## config.mk

```make
export PLATFORM = ihp-sg13g2
export DESIGN_NAME = mips_mem_arbiter_flat
export DESIGN_NICKNAME = d
export VERILOG_FILES = /design/src/rtl/mips_mem_pkg.sv /design/src/rtl/mips_mem_arbiter_if.sv /design/src/rtl/mem_arb_pick.sv /design/src/rtl/mips_mem_arbiter.sv /design/src/flat_wrapper.sv
export SDC_FILE = /design/constraint.sdc
export NUM_CORES = 1
export LEC_CHECK = 0
export BUFFER_PORTS_ARGS = -buffer_cell sg13g2_buf_2
export CAP_MARGIN = 20
export CORE_MARGIN = 20
export CORE_UTILIZATION = 54
export DETAILED_ROUTE_END_ITERATION = 7
export HOLD_SLACK_MARGIN = 0.06
export PLACE_DENSITY = 0.9
export SETUP_SLACK_MARGIN = 0.2
export SYNTH_ARGS = -nofsm -noshare
export SYNTH_HDL_FRONTEND = slang
export SYNTH_SLANG_ARGS = --single-unit
```

## constraint.sdc

```tcl
create_clock -name clk -period 2.2 [get_ports clk]
set_clock_uncertainty 0.15 [all_clocks]
set_input_delay 0.44 -clock clk [delete_from_list [all_inputs] [get_ports clk]]
set_output_delay 0.44 -clock clk [all_outputs]
set_load 0.01 [all_outputs]
```

## src/rtl/mips_mem_pkg.sv

```systemverilog
// Shared types for the MIPS32 IF/MEM memory arbiter: FSM states, owner tags, default widths.
package mips_mem_pkg;

  localparam int DEF_AW = 32;
  localparam int DEF_DW = 32;

  typedef enum logic [1:0] {
    ST_IDLE,
    ST_ISSUE,
    ST_WAIT,
    ST_RESP
  } state_t;

  typedef enum logic {
    OWN_IF,
    OWN_D
  } owner_t;

endpackage

```

## src/rtl/mips_mem_arbiter_if.sv

```systemverilog
// Bus between the datapath/memory side (master) and the memory arbiter (slave).
interface mips_mem_arbiter_if #(
  parameter int AW = 32,
  parameter int DW = 32
) ();

  logic          if_req;
  logic [AW-1:0] if_addr;
  logic          if_gnt;
  logic          if_rvalid;
  logic [DW-1:0] if_rdata;

  logic          d_req;
  logic          d_we;
  logic [AW-1:0] d_addr;
  logic [DW-1:0] d_wdata;
  logic          d_gnt;
  logic          d_rvalid;
  logic [DW-1:0] d_rdata;

  logic          mem_en;
  logic          mem_we;
  logic [AW-1:0] mem_addr;
  logic [DW-1:0] mem_wdata;
  logic [DW-1:0] mem_rdata;

  logic          busy;

  modport master (
    output if_req, if_addr, d_req, d_we, d_addr, d_wdata, mem_rdata,
    input  if_gnt, if_rvalid, if_rdata, d_gnt, d_rvalid, d_rdata,
    input  mem_en, mem_we, mem_addr, mem_wdata, busy
  );

  modport slave (
    input  if_req, if_addr, d_req, d_we, d_addr, d_wdata, mem_rdata,
    output if_gnt, if_rvalid, if_rdata, d_gnt, d_rvalid, d_rdata,
    output mem_en, mem_we, mem_addr, mem_wdata, busy
  );

endinterface

```

## src/rtl/mem_arb_pick.sv

```systemverilog
// Winner selection between fetch and data requests, with a starvation counter
// that forces a fetch grant after STARVE_MAX consecutive data grants.
module mem_arb_pick
  import mips_mem_pkg::*;
#(
  parameter int STARVE_MAX = 4
) (
  input  logic   clk,
  input  logic   rst,
  input  logic   if_req,
  input  logic   d_req,
  input  logic   arb_en,
  input  logic   gnt_fire,
  output logic   win_valid,
  output owner_t win_owner
);

  localparam int CW = $clog2(STARVE_MAX + 1);

  logic [CW-1:0] starve_cnt;
  logic          starved;

  always_comb begin
    starved   = if_req && (starve_cnt == CW'(STARVE_MAX));
    win_valid = arb_en && (if_req || d_req);
    win_owner = (d_req && !starved) ? OWN_D : OWN_IF;
  end

  // Only arbitration cycles touch the counter; an idle fetch port wipes it.
  always_ff @(posedge clk) begin
    if (rst) begin
      starve_cnt <= '0;
    end else if (arb_en) begin
      if (!if_req) begin
        starve_cnt <= '0;
      end else if (gnt_fire && win_owner == OWN_IF) begin
        starve_cnt <= '0;
      end else if (gnt_fire && starve_cnt < CW'(STARVE_MAX)) begin
        starve_cnt <= starve_cnt + 1'b1;
      end
    end
  end

endmodule

```

## src/rtl/mips_mem_arbiter.sv

```systemverilog
// Single-port memory arbiter for MIPS32 fetch and load/store ports, one access in flight.
// Optional statistics counters are enabled with `define MIPS_MEM_ARB_STATS_EN.
module mips_mem_arbiter
  import mips_mem_pkg::*;
#(
  parameter int AW         = DEF_AW,
  parameter int DW         = DEF_DW,
  parameter int MEM_LAT    = 1,
  parameter int STARVE_MAX = 4
) (
  input logic clk,
  input logic rst,
  mips_mem_arbiter_if.slave bus
`ifdef MIPS_MEM_ARB_STATS_EN
  ,
  output logic [31:0] stat_if_grants,
  output logic [31:0] stat_d_grants,
  output logic [31:0] stat_wait_cycles
`endif
);

  localparam int LW = $clog2(MEM_LAT + 1);

  state_t        state, state_n;
  owner_t        owner, owner_n;
  logic          we_q, we_n;
  logic [LW-1:0] lat_cnt, lat_n;

  logic          arb_en, win_valid;
  owner_t        win_owner;

  logic          if_gnt_n, d_gnt_n, if_rvalid_n, d_rvalid_n;
  logic          mem_en_n, mem_we_n, busy_n;
  logic [AW-1:0] mem_addr_n;
  logic [DW-1:0] mem_wdata_n, if_rdata_n, d_rdata_n;

  assign arb_en = (state == ST_IDLE) || (state == ST_RESP);

  mem_arb_pick #(.STARVE_MAX(STARVE_MAX)) u_pick (
    .clk       (clk),
    .rst       (rst),
    .if_req    (bus.if_req),
    .d_req     (bus.d_req),
    .arb_en    (arb_en),
    .gnt_fire  (win_valid),
    .win_valid (win_valid),
    .win_owner (win_owner)
  );

  // Next state plus next value of every registered output.
  always_comb begin
    state_n     = state;
    owner_n     = owner;
    we_n        = we_q;
    lat_n       = lat_cnt;
    if_gnt_n    = 1'b0;
    d_gnt_n     = 1'b0;
    if_rvalid_n = 1'b0;
    d_rvalid_n  = 1'b0;
    mem_en_n    = 1'b0;
    mem_we_n    = 1'b0;
    mem_addr_n  = bus.mem_addr;
    mem_wdata_n = bus.mem_wdata;
    if_rdata_n  = bus.if_rdata;
    d_rdata_n   = bus.d_rdata;
    case (state)
      ST_IDLE, ST_RESP: begin
        if (win_valid) begin
          state_n  = ST_ISSUE;
          owner_n  = win_owner;
          mem_en_n = 1'b1;
          if (win_owner == OWN_D) begin
            d_gnt_n     = 1'b1;
            we_n        = bus.d_we;
            mem_we_n    = bus.d_we;
            mem_addr_n  = bus.d_addr;
            mem_wdata_n = bus.d_wdata;
          end else begin
            if_gnt_n   = 1'b1;
            we_n       = 1'b0;
            mem_addr_n = bus.if_addr;
          end
        end else begin
          state_n = ST_IDLE;
        end
      end
      ST_ISSUE: begin
        state_n = ST_WAIT;
        lat_n   = LW'(1);
      end
      ST_WAIT: begin
        if (lat_cnt == LW'(MEM_LAT)) begin
          state_n = ST_RESP;
          if (owner == OWN_IF) begin
            if_rvalid_n = 1'b1;
            if_rdata_n  = bus.mem_rdata;
          end else begin
            d_rvalid_n = 1'b1;
            if (!we_q) d_rdata_n = bus.mem_rdata;
          end
        end else begin
          lat_n = lat_cnt + 1'b1;
        end
      end
      default: state_n = ST_IDLE;
    endcase
    busy_n = (state_n != ST_IDLE);
  end

  always_ff @(posedge clk) begin
    if (rst) begin
      state         <= ST_IDLE;
      owner         <= OWN_IF;
      we_q          <= 1'b0;
      lat_cnt       <= '0;
      bus.if_gnt    <= 1'b0;
      bus.d_gnt     <= 1'b0;
      bus.if_rvalid <= 1'b0;
      bus.d_rvalid  <= 1'b0;
      bus.if_rdata  <= '0;
      bus.d_rdata   <= '0;
      bus.mem_en    <= 1'b0;
      bus.mem_we    <= 1'b0;
      bus.mem_addr  <= '0;
      bus.mem_wdata <= '0;
      bus.busy      <= 1'b0;
    end else begin
      state         <= state_n;
      owner         <= owner_n;
      we_q          <= we_n;
      lat_cnt       <= lat_n;
      bus.if_gnt    <= if_gnt_n;
      bus.d_gnt     <= d_gnt_n;
      bus.if_rvalid <= if_rvalid_n;
      bus.d_rvalid  <= d_rvalid_n;
      bus.if_rdata  <= if_rdata_n;
      bus.d_rdata   <= d_rdata_n;
      bus.mem_en    <= mem_en_n;
      bus.mem_we    <= mem_we_n;
      bus.mem_addr  <= mem_addr_n;
      bus.mem_wdata <= mem_wdata_n;
      bus.busy      <= busy_n;
    end
  end

`ifdef MIPS_MEM_ARB_STATS_EN
  // A waiting cycle is any cycle with a request up and no grant pulse.
  always_ff @(posedge clk) begin
    if (rst) begin
      stat_if_grants   <= '0;
      stat_d_grants    <= '0;
      stat_wait_cycles <= '0;
    end else begin
      if (bus.if_gnt) stat_if_grants <= stat_if_grants + 1'b1;
      if (bus.d_gnt)  stat_d_grants  <= stat_d_grants + 1'b1;
      if ((bus.if_req || bus.d_req) && !bus.if_gnt && !bus.d_gnt)
        stat_wait_cycles <= stat_wait_cycles + 1'b1;
    end
  end
`endif

endmodule

```

## src/flat_wrapper.sv

```systemverilog
// flat-port wrapper written by rule: the top's interface ports become plain ports
module mips_mem_arbiter_flat import mips_mem_pkg::*;
#(
  parameter int AW         = DEF_AW,
  parameter int DW         = DEF_DW,
  parameter int MEM_LAT    = 1,
  parameter int STARVE_MAX = 4
)
  (clk, rst, bus_if_req, bus_if_addr, bus_d_req, bus_d_we, bus_d_addr, bus_d_wdata, bus_mem_rdata, bus_if_gnt, bus_if_rvalid, bus_if_rdata, bus_d_gnt, bus_d_rvalid, bus_d_rdata, bus_mem_en, bus_mem_we, bus_mem_addr, bus_mem_wdata, bus_busy);
  mips_mem_arbiter_if #(.AW(AW), .DW(DW)) bus_i ();
  input logic clk;
  input logic rst;
  input wire logic [$bits(bus_i.if_req)-1:0] bus_if_req;
  input wire logic [$bits(bus_i.if_addr)-1:0] bus_if_addr;
  input wire logic [$bits(bus_i.d_req)-1:0] bus_d_req;
  input wire logic [$bits(bus_i.d_we)-1:0] bus_d_we;
  input wire logic [$bits(bus_i.d_addr)-1:0] bus_d_addr;
  input wire logic [$bits(bus_i.d_wdata)-1:0] bus_d_wdata;
  input wire logic [$bits(bus_i.mem_rdata)-1:0] bus_mem_rdata;
  output wire logic [$bits(bus_i.if_gnt)-1:0] bus_if_gnt;
  output wire logic [$bits(bus_i.if_rvalid)-1:0] bus_if_rvalid;
  output wire logic [$bits(bus_i.if_rdata)-1:0] bus_if_rdata;
  output wire logic [$bits(bus_i.d_gnt)-1:0] bus_d_gnt;
  output wire logic [$bits(bus_i.d_rvalid)-1:0] bus_d_rvalid;
  output wire logic [$bits(bus_i.d_rdata)-1:0] bus_d_rdata;
  output wire logic [$bits(bus_i.mem_en)-1:0] bus_mem_en;
  output wire logic [$bits(bus_i.mem_we)-1:0] bus_mem_we;
  output wire logic [$bits(bus_i.mem_addr)-1:0] bus_mem_addr;
  output wire logic [$bits(bus_i.mem_wdata)-1:0] bus_mem_wdata;
  output wire logic [$bits(bus_i.busy)-1:0] bus_busy;
  assign bus_i.if_req = bus_if_req;
  assign bus_i.if_addr = bus_if_addr;
  assign bus_i.d_req = bus_d_req;
  assign bus_i.d_we = bus_d_we;
  assign bus_i.d_addr = bus_d_addr;
  assign bus_i.d_wdata = bus_d_wdata;
  assign bus_i.mem_rdata = bus_mem_rdata;
  assign bus_if_gnt = bus_i.if_gnt;
  assign bus_if_rvalid = bus_i.if_rvalid;
  assign bus_if_rdata = bus_i.if_rdata;
  assign bus_d_gnt = bus_i.d_gnt;
  assign bus_d_rvalid = bus_i.d_rvalid;
  assign bus_d_rdata = bus_i.d_rdata;
  assign bus_mem_en = bus_i.mem_en;
  assign bus_mem_we = bus_i.mem_we;
  assign bus_mem_addr = bus_i.mem_addr;
  assign bus_mem_wdata = bus_i.mem_wdata;
  assign bus_busy = bus_i.busy;
  mips_mem_arbiter #(.AW(AW), .DW(DW), .MEM_LAT(MEM_LAT), .STARVE_MAX(STARVE_MAX)) u_core (.clk(clk), .rst(rst), .bus(bus_i));
endmodule
```

==> results of run 1 <==
worst max-delay path: cells and delay by family (launching register included):
| kind | cells | cell delay (ps) |
|---|---|---|
| compound gates | 1 | 110 |
| flops | 1 | 200 |
| buf+inv | 2 | 320 |
| simple gates | 3 | 690 |
final cells by class:
| type | instances | area [um2] |
|---|---|---|
| timing repair buffer | 361 | 3110 |
| clock inverter | 15 | 81.6 |
| multi-input combinational | 430 | 3800 |
| fill | 817 | 4360 |
| clock buffer | 49 | 1500 |
| inverter | 36 | 196 |
| sequential | 143 | 7010 |
| tie | 143 | 1040 |
report_power, final:
part	internal, uW	switching [uW]
sequential	3990	127
clock	2170	964
combinational	485	770
total	6650	1860
synth_stat cells:
| library cell | number |
|---|---|
| a21o_1 | 2 |
| a21oi_1 | 133 |
| a21oi_2 | 1 |
| a221oi_1 | 32 |
| a22oi_1 | 1 |
| and2_1 | 1 |
| buf_1 | 25 |
| buf_16 | 1 |
| buf_2 | 22 |
| buf_4 | 6 |
| buf_8 | 9 |
| dfrbpq_1 | 143 |
| inv_1 | 36 |
| nand2_1 | 164 |
| nand2b_1 | 3 |
| nand2b_2 | 1 |
| nand3_1 | 35 |
| nand3b_1 | 2 |
| nor2_1 | 8 |
| nor2_2 | 1 |
| nor2b_1 | 4 |
| nor3_1 | 4 |
| nor4_1 | 1 |
| o21ai_1 | 35 |
| tiehi | 1 |
| xnor2_1 | 1 |
| xor2_1 | 1 |
logic make-up (layout without fill, tap and decap cells):
logic type                after synthesis  count (layout)
and+or+nand+nor                       224             224
buffers and inverters                  99             461
AOI/OAI and AO/OA                     204             204
DFF                                   143             143
other                                   1             143
xor gates and xnor gates                2               2
path summary, 6_finish.rpt:
kind / startpoint / endpoint / cells after the start
worst max-delay path: u_core.state[0]$_SDFF_PP0_ / u_core.bus.d_rdata[4]$_SDFFE_PP0P_ / 6
worst min-delay path: bus_d_we / u_core.bus.mem_we$_SDFF_PP0_ / 3
worst max register to register: u_core.state[0]$_SDFF_PP0_ / u_core.bus.d_rdata[4]$_SDFFE_PP0P_ / 6
worst min register to register: u_core.bus.if_rdata[0]$_SDFFE_PP0P_ / u_core.bus.if_rdata[0]$_SDFFE_PP0P_ / 2
metrics by stage:
step	worst slack [ps]	power [uW]	cell area, um2	std cells
floorplan	851	4930	12800	815
global placement	547	5290	15200	1113
detailed placement	507	5330	15200	1113
CTS	586	8500	16700	1177
global route	413	8790	16700	1177
finish	583	8510	16700	1177
sequential cells by signal, summed over array words and instances (netlist names), 2 cells and up:
name,count
u_core.bus.d_rdata,32
u_core.bus.if_rdata,32
u_core.bus.mem_addr,32
u_core.bus.mem_wdata,32
u_core.u_pick.starve_cnt,3
u_core.state,2
metal layers:
layer | track usage [%] | wire length [um] | vias up
Metal1 | - | - | 3253
Metal2 | 33.9 | 18200 | 3115
Metal3 | 17.1 | 13200 | 257
Metal4 | 0.996 | 1780 | 2
Metal5 | 0 | 24 | -
==> results_dict.tcl, run 1 <==
set metrics [dict create \
    nWellTaps 0 \
    setup_viol 0 \
    routed_wl_mm 33.3 \
    fin_tns_setup_ps 0 \
    die_h_um 187 \
    drive_above_1_share_pct 27.2 \
    wire_per_inst_um 28.3 \
    via_per_inst 5.63 \
    fin_crit_ps 1620 \
    final_nets 1297 \
    ctsResizeCount 0 \
    final_cell_mix "buf_2 (268), nand2_1 (164), dfrbpq_1 (143), tiehi (143), a21oi_1 (133)" \
    synth_top_area_cell "dfrbpq_1" \
    cts_setup_buffers 0 \
    p_leak_uw 0.406 \
    postCtsHoldBufs 0 \
    max_stage_delay_ps 340 \
    crit_type "flop to flop" \
    cts_tree "built" \
    syn_inst 673 \
    failed_checks "max-fanout violations" \
    synthMuxAreaShare_pct 0 \
    timing.fmax_mhz 619 \
    grt_max_degree 17 \
    post-route-util_pct 79.3 \
    vdd.ir_drop.worst_v 0.00636 \
    cp-start-kind "flop" \
    diodes 0 \
    grt_usage_pct 12.5 \
    outcome "finished, violations left" \
    drv_slew 0 \
    slowest_stage "nor2b_1" \
    maxCapViolations 0 \
    holdWs_ps 93.7 \
    design.portCount 268 \
    die_x_um 187 \
    drtAntennaViolNets 0 \
    drt-initial-drc-count 453 \
    maxSlewHeadroom_pct 85.7 \
    synth_top_area_share_pct 59.7 \
    hold_violations 0 \
    start_util_pct 55.6 \
    ys_ff_latch 143 \
    cts_buffer_depth 3 \
    cts-root-buf "buf_8" \
    path_clk_slew_ps 30 \
    dr.pass1.iters 5 \
    insertion_delay_ps 370 \
    worst_pin_slew_ps 358 \
    coreArea_um2 21100 \
    synth_comb_area_leader "compound AO/OA/AOI/OAI gates" \
    final_common_cell "buf_2" \
    grt_overflow_total 0 \
    hpwl_mm 24.4 \
    synthSimpleGateAreaFrac_pct 14.8 \
    grt_pass1_vias 6548 \
    rows 38 \
    path_cells "nand3b_1 > nor2b_1 > buf_1 > buf_1 > nand2_1 > a21oi_1" \
    synth_xor_area_share_pct 0.247 \
    synth-compound-area-share_pct 17.4 \
    area_delta_synth_final_pct 42.6 \
    gp_congestion 0.615 \
    path_max_fanout 7 \
    rsz0062_at_grt "no" \
    numCtsBuffers 49 \
    worst_ep_arrival_time_ps 1690 \
    min_path_type "input port to flop" \
    vias 6627 \
    cts.sinks 143 \
    yosysWarnings 1 \
    reg2reg_setup_slack_ps 580 \
    worstPathRequired_ps 2280 \
    avgSynthCellArea_um2 17.4 \
    drv_fanout 1 \
    fin_crit_sh_pct 73.5 \
    grt_pass1_wl_mm 49.7 \
    synth_cell_types 27 \
    die_area_um2 35100 \
    syn_area_um2 11700 \
    ys_top_cells_by_area "dfrbpq_1 (60%), a21oi_1 (10%), nand2_1 (10%)" \
    synth_seq_area_share_pct 59.7 \
    drc 0 \
    powerDensity_nw_per_um2 509 \
    io_buffers 267 \
    cp_common_cell "buf_1" \
    endpoint_kind "flop" \
    cts_htree_levels 5 \
    antenna_found_initial 0 \
]
Note: power is estimated with default switching activity, not from simulation.
==> inputs of run 2 (changes only) <==
Settings changed: CORE_UTILIZATION 54 to 45, PLACE_DENSITY 0.9 to 0.81.
Clock period 2.2 ns to 1.4 ns, I/O delays scaled along.
==> run 2 against run 1 <==
Net effect: the flow still finishes with violations (max-fanout violations); sequential power rose by 57%; critical path depth is the same; worst hold slack improved by 11 ps; final cell count rose by 14%; clock power increased by 57%; wire length grew 12%; global-route usage decreased by 0.84 points; non-clock buffer count increased by 159; largest power group unchanged.
==> results_dict.tcl, run 2 (synthesis results as in run 1) <==
set metrics [dict create \
    vdd.ir_drop.worst_v 0.0128 \
    outcome "finished, violations left" \
    hpwl_mm 24.0 \
    area_delta_synth_final_pct 68.3 \
    routed_wl_mm 37.4 \
    p_clk_share_pct 35.1 \
    dp.cells 1121 \
    final_common_cell "buf_2" \
    fin_crit_sh_pct 89.6 \
    comb_power_share_pct 18.7 \
    setup_viol 0 \
    reg2reg_setup_slack_ps 150 \
    drt-initial-drc-count 585 \
    final_cell_mix "buf_2 (290), nand2_1 (162), tiehi (143)" \
    grt_overflow_total 0 \
    cts_tree "built" \
    path_max_fanout 8 \
    insertion_delay_ps 360 \
    power.switching_uw 3040 \
    min_path_cells 5 \
    final_nets 1456 \
    min_path_type "input port to flop" \
    die_area_um2 40600 \
    timing.rr.end "u_core.bus.mem_addr[25]$_SDFFE_PP0P_" \
    diodes 0 \
    vias 7278 \
    drive_above_1_share_pct 29.6 \
    design.portCount 268 \
    cts_buffer_depth 3 \
    rsz0062_at_grt "yes" \
    timing.fmax_mhz 797 \
    p_leak_uw 0.571 \
    worstPathRequired_ps 1420 \
    cts.sinks 143 \
    wire_per_inst_um 28.0 \
    cts_htree_levels 5 \
    grt_max_degree 17 \
    fin_crit_ps 1250 \
    grt_pass1_vias 7085 \
    failed_checks "max-fanout violations" \
    final_cell_count_no_fill 1336 \
    coreArea_um2 25600 \
    reg2regPathDepth 6 \
    gp_congestion 0.559 \
    drv_slew 0 \
    cellInternalPower_uw 11000 \
    rows 42 \
    nWellTaps 0 \
    grt_usage_pct 11.6 \
    r2r_start "u_core.u_pick.starve_cnt[2]$_SDFFE_PP0P_" \
    cp-start-kind "flop" \
    drv_fanout 1 \
    start_util_pct 45.8 \
    dr_wl_metal3_mm 14.3 \
    swShare_pct 21.7 \
    drc 0 \
    powerDensity_nw_per_um2 709 \
    hold_path_end "u_core.u_pick.starve_cnt[0]$_SDFFE_PP0P_" \
    drtAntennaViolNets 0 \
    wirelength_metal2_mm 20.6 \
    wl_metal4_mm 2.43 \
    fin_tns_setup_ps 0 \
    die_x_um 202 \
    worst_ep_arrival_time_ps 1280 \
    via_per_inst 5.45 \
    final_cell_area_um2 19800 \
    maxCapViolations 0 \
    worst_pin_slew_ps 276 \
    cts-root-buf "buf_8" \
    grt_pass1_wl_mm 52.6 \
    antenna_found_initial 0 \
    seqPwrFrac_pct 46.2 \
    numCtsBuffers 49 \
    crit_type "flop to flop" \
    hold_violations 0 \
    post-route-util_pct 77.2 \
    endpoint_kind "flop" \
    io_buffers 267 \
    maxSlewHeadroom_pct 89.0 \
    dr.pass1.iters 5 \
    path_clk_slew_ps 30 \
    die_h_um 202 \
    min-delay-start "bus_if_req" \
    place_area_um2 15500 \
]
-- run 2: cell types whose count changed in the layout (fill, tap and decap cells not counted), sizes merged --
cell | previous run | this run
buf | 410 | 437
dlygate4sd3 | 0 | 132
-- run 2: cell type report --
type / count / area (um2)
Fill cell: 952 / 5850
Timing Repair Buffer: 520 / 6080
Multi-Input combinational cell: 430 / 3840
Clock buffer: 49 / 1500
Clock inverter: 15 / 81.6
Sequential cell: 143 / 7010
Inverter: 36 / 196
Tie cell: 143 / 1040
-- run 2: how the worst max path moves through the flow --
stage / from / endpoint / depth (start not counted)
after floorplan: bus_if_req / u_core.bus.mem_addr[21]$_SDFFE_PP0P_ / 7
after global placement: bus_if_req / u_core.bus.mem_wdata[16]$_SDFFE_PP0P_ / 7
after detailed placement: bus_if_req / u_core.bus.mem_wdata[15]$_SDFFE_PP0P_ / 7
after CTS: u_core.state[1]$_SDFF_PP0_ / u_core.bus.mem_wdata[10]$_SDFFE_PP0P_ / 6
after global routing: u_core.u_pick.starve_cnt[2]$_SDFFE_PP0P_ / u_core.bus.mem_addr[25]$_SDFFE_PP0P_ / 6
final: u_core.u_pick.starve_cnt[2]$_SDFFE_PP0P_ / u_core.bus.mem_addr[25]$_SDFFE_PP0P_ / 6
-- run 2: power groups by stage --
| stage | clock, uW | sequential [uW] | combinational, uW |
|---|---|---|---|
| final | 4920 | 6470 | 2620 |
| after global routing | 5160 | 6510 | 2820 |
| after CTS | 4940 | 6460 | 2370 |
| after detailed placement | 0 | 6500 | 2070 |
| after global placement | 0 | 6480 | 2030 |
| after floorplan | 0 | 6550 | 1200 |
-- run 2: worst max-delay path, cell delays in order, from the launching register on --
cell      delay (ps)
dfrbpq_2         200
and2_1           100
a21oi_2          110
buf_8            110
buf_16            70
a21oi_2           60
a221oi_1         260
-- run 2: metrics by stage --
stage                     worst slack, ps  power, uW  hold slack, ps
final                                 146      14000             104
after global routing                 78.2      14500            98.6
after CTS                             193      13800            73.0
after detailed placement             4.59       8560             138
after global placement               47.6       8510             129
after floorplan                       211       7750             120
-- run 2: per-layer routing --
metal,vias up,part of all wire (%),global-route usage [%]
Metal5,-,0,0
Metal4,0,6.5,0.905
Metal3,317,38,15.6
Metal2,3388,55,32.0
Metal1,3573,-,-
-- run 2: what timing repair did --
item                                    4_1_cts  5_1_grt
cloned                                        0        0
gates resized for setup                      15       51
pin swaps                                     2       27
endpoints found under the hold margin       133        0
setup buffers                                 3       16
endpoints found under the setup margin       97       91
hold buffers                                132        0
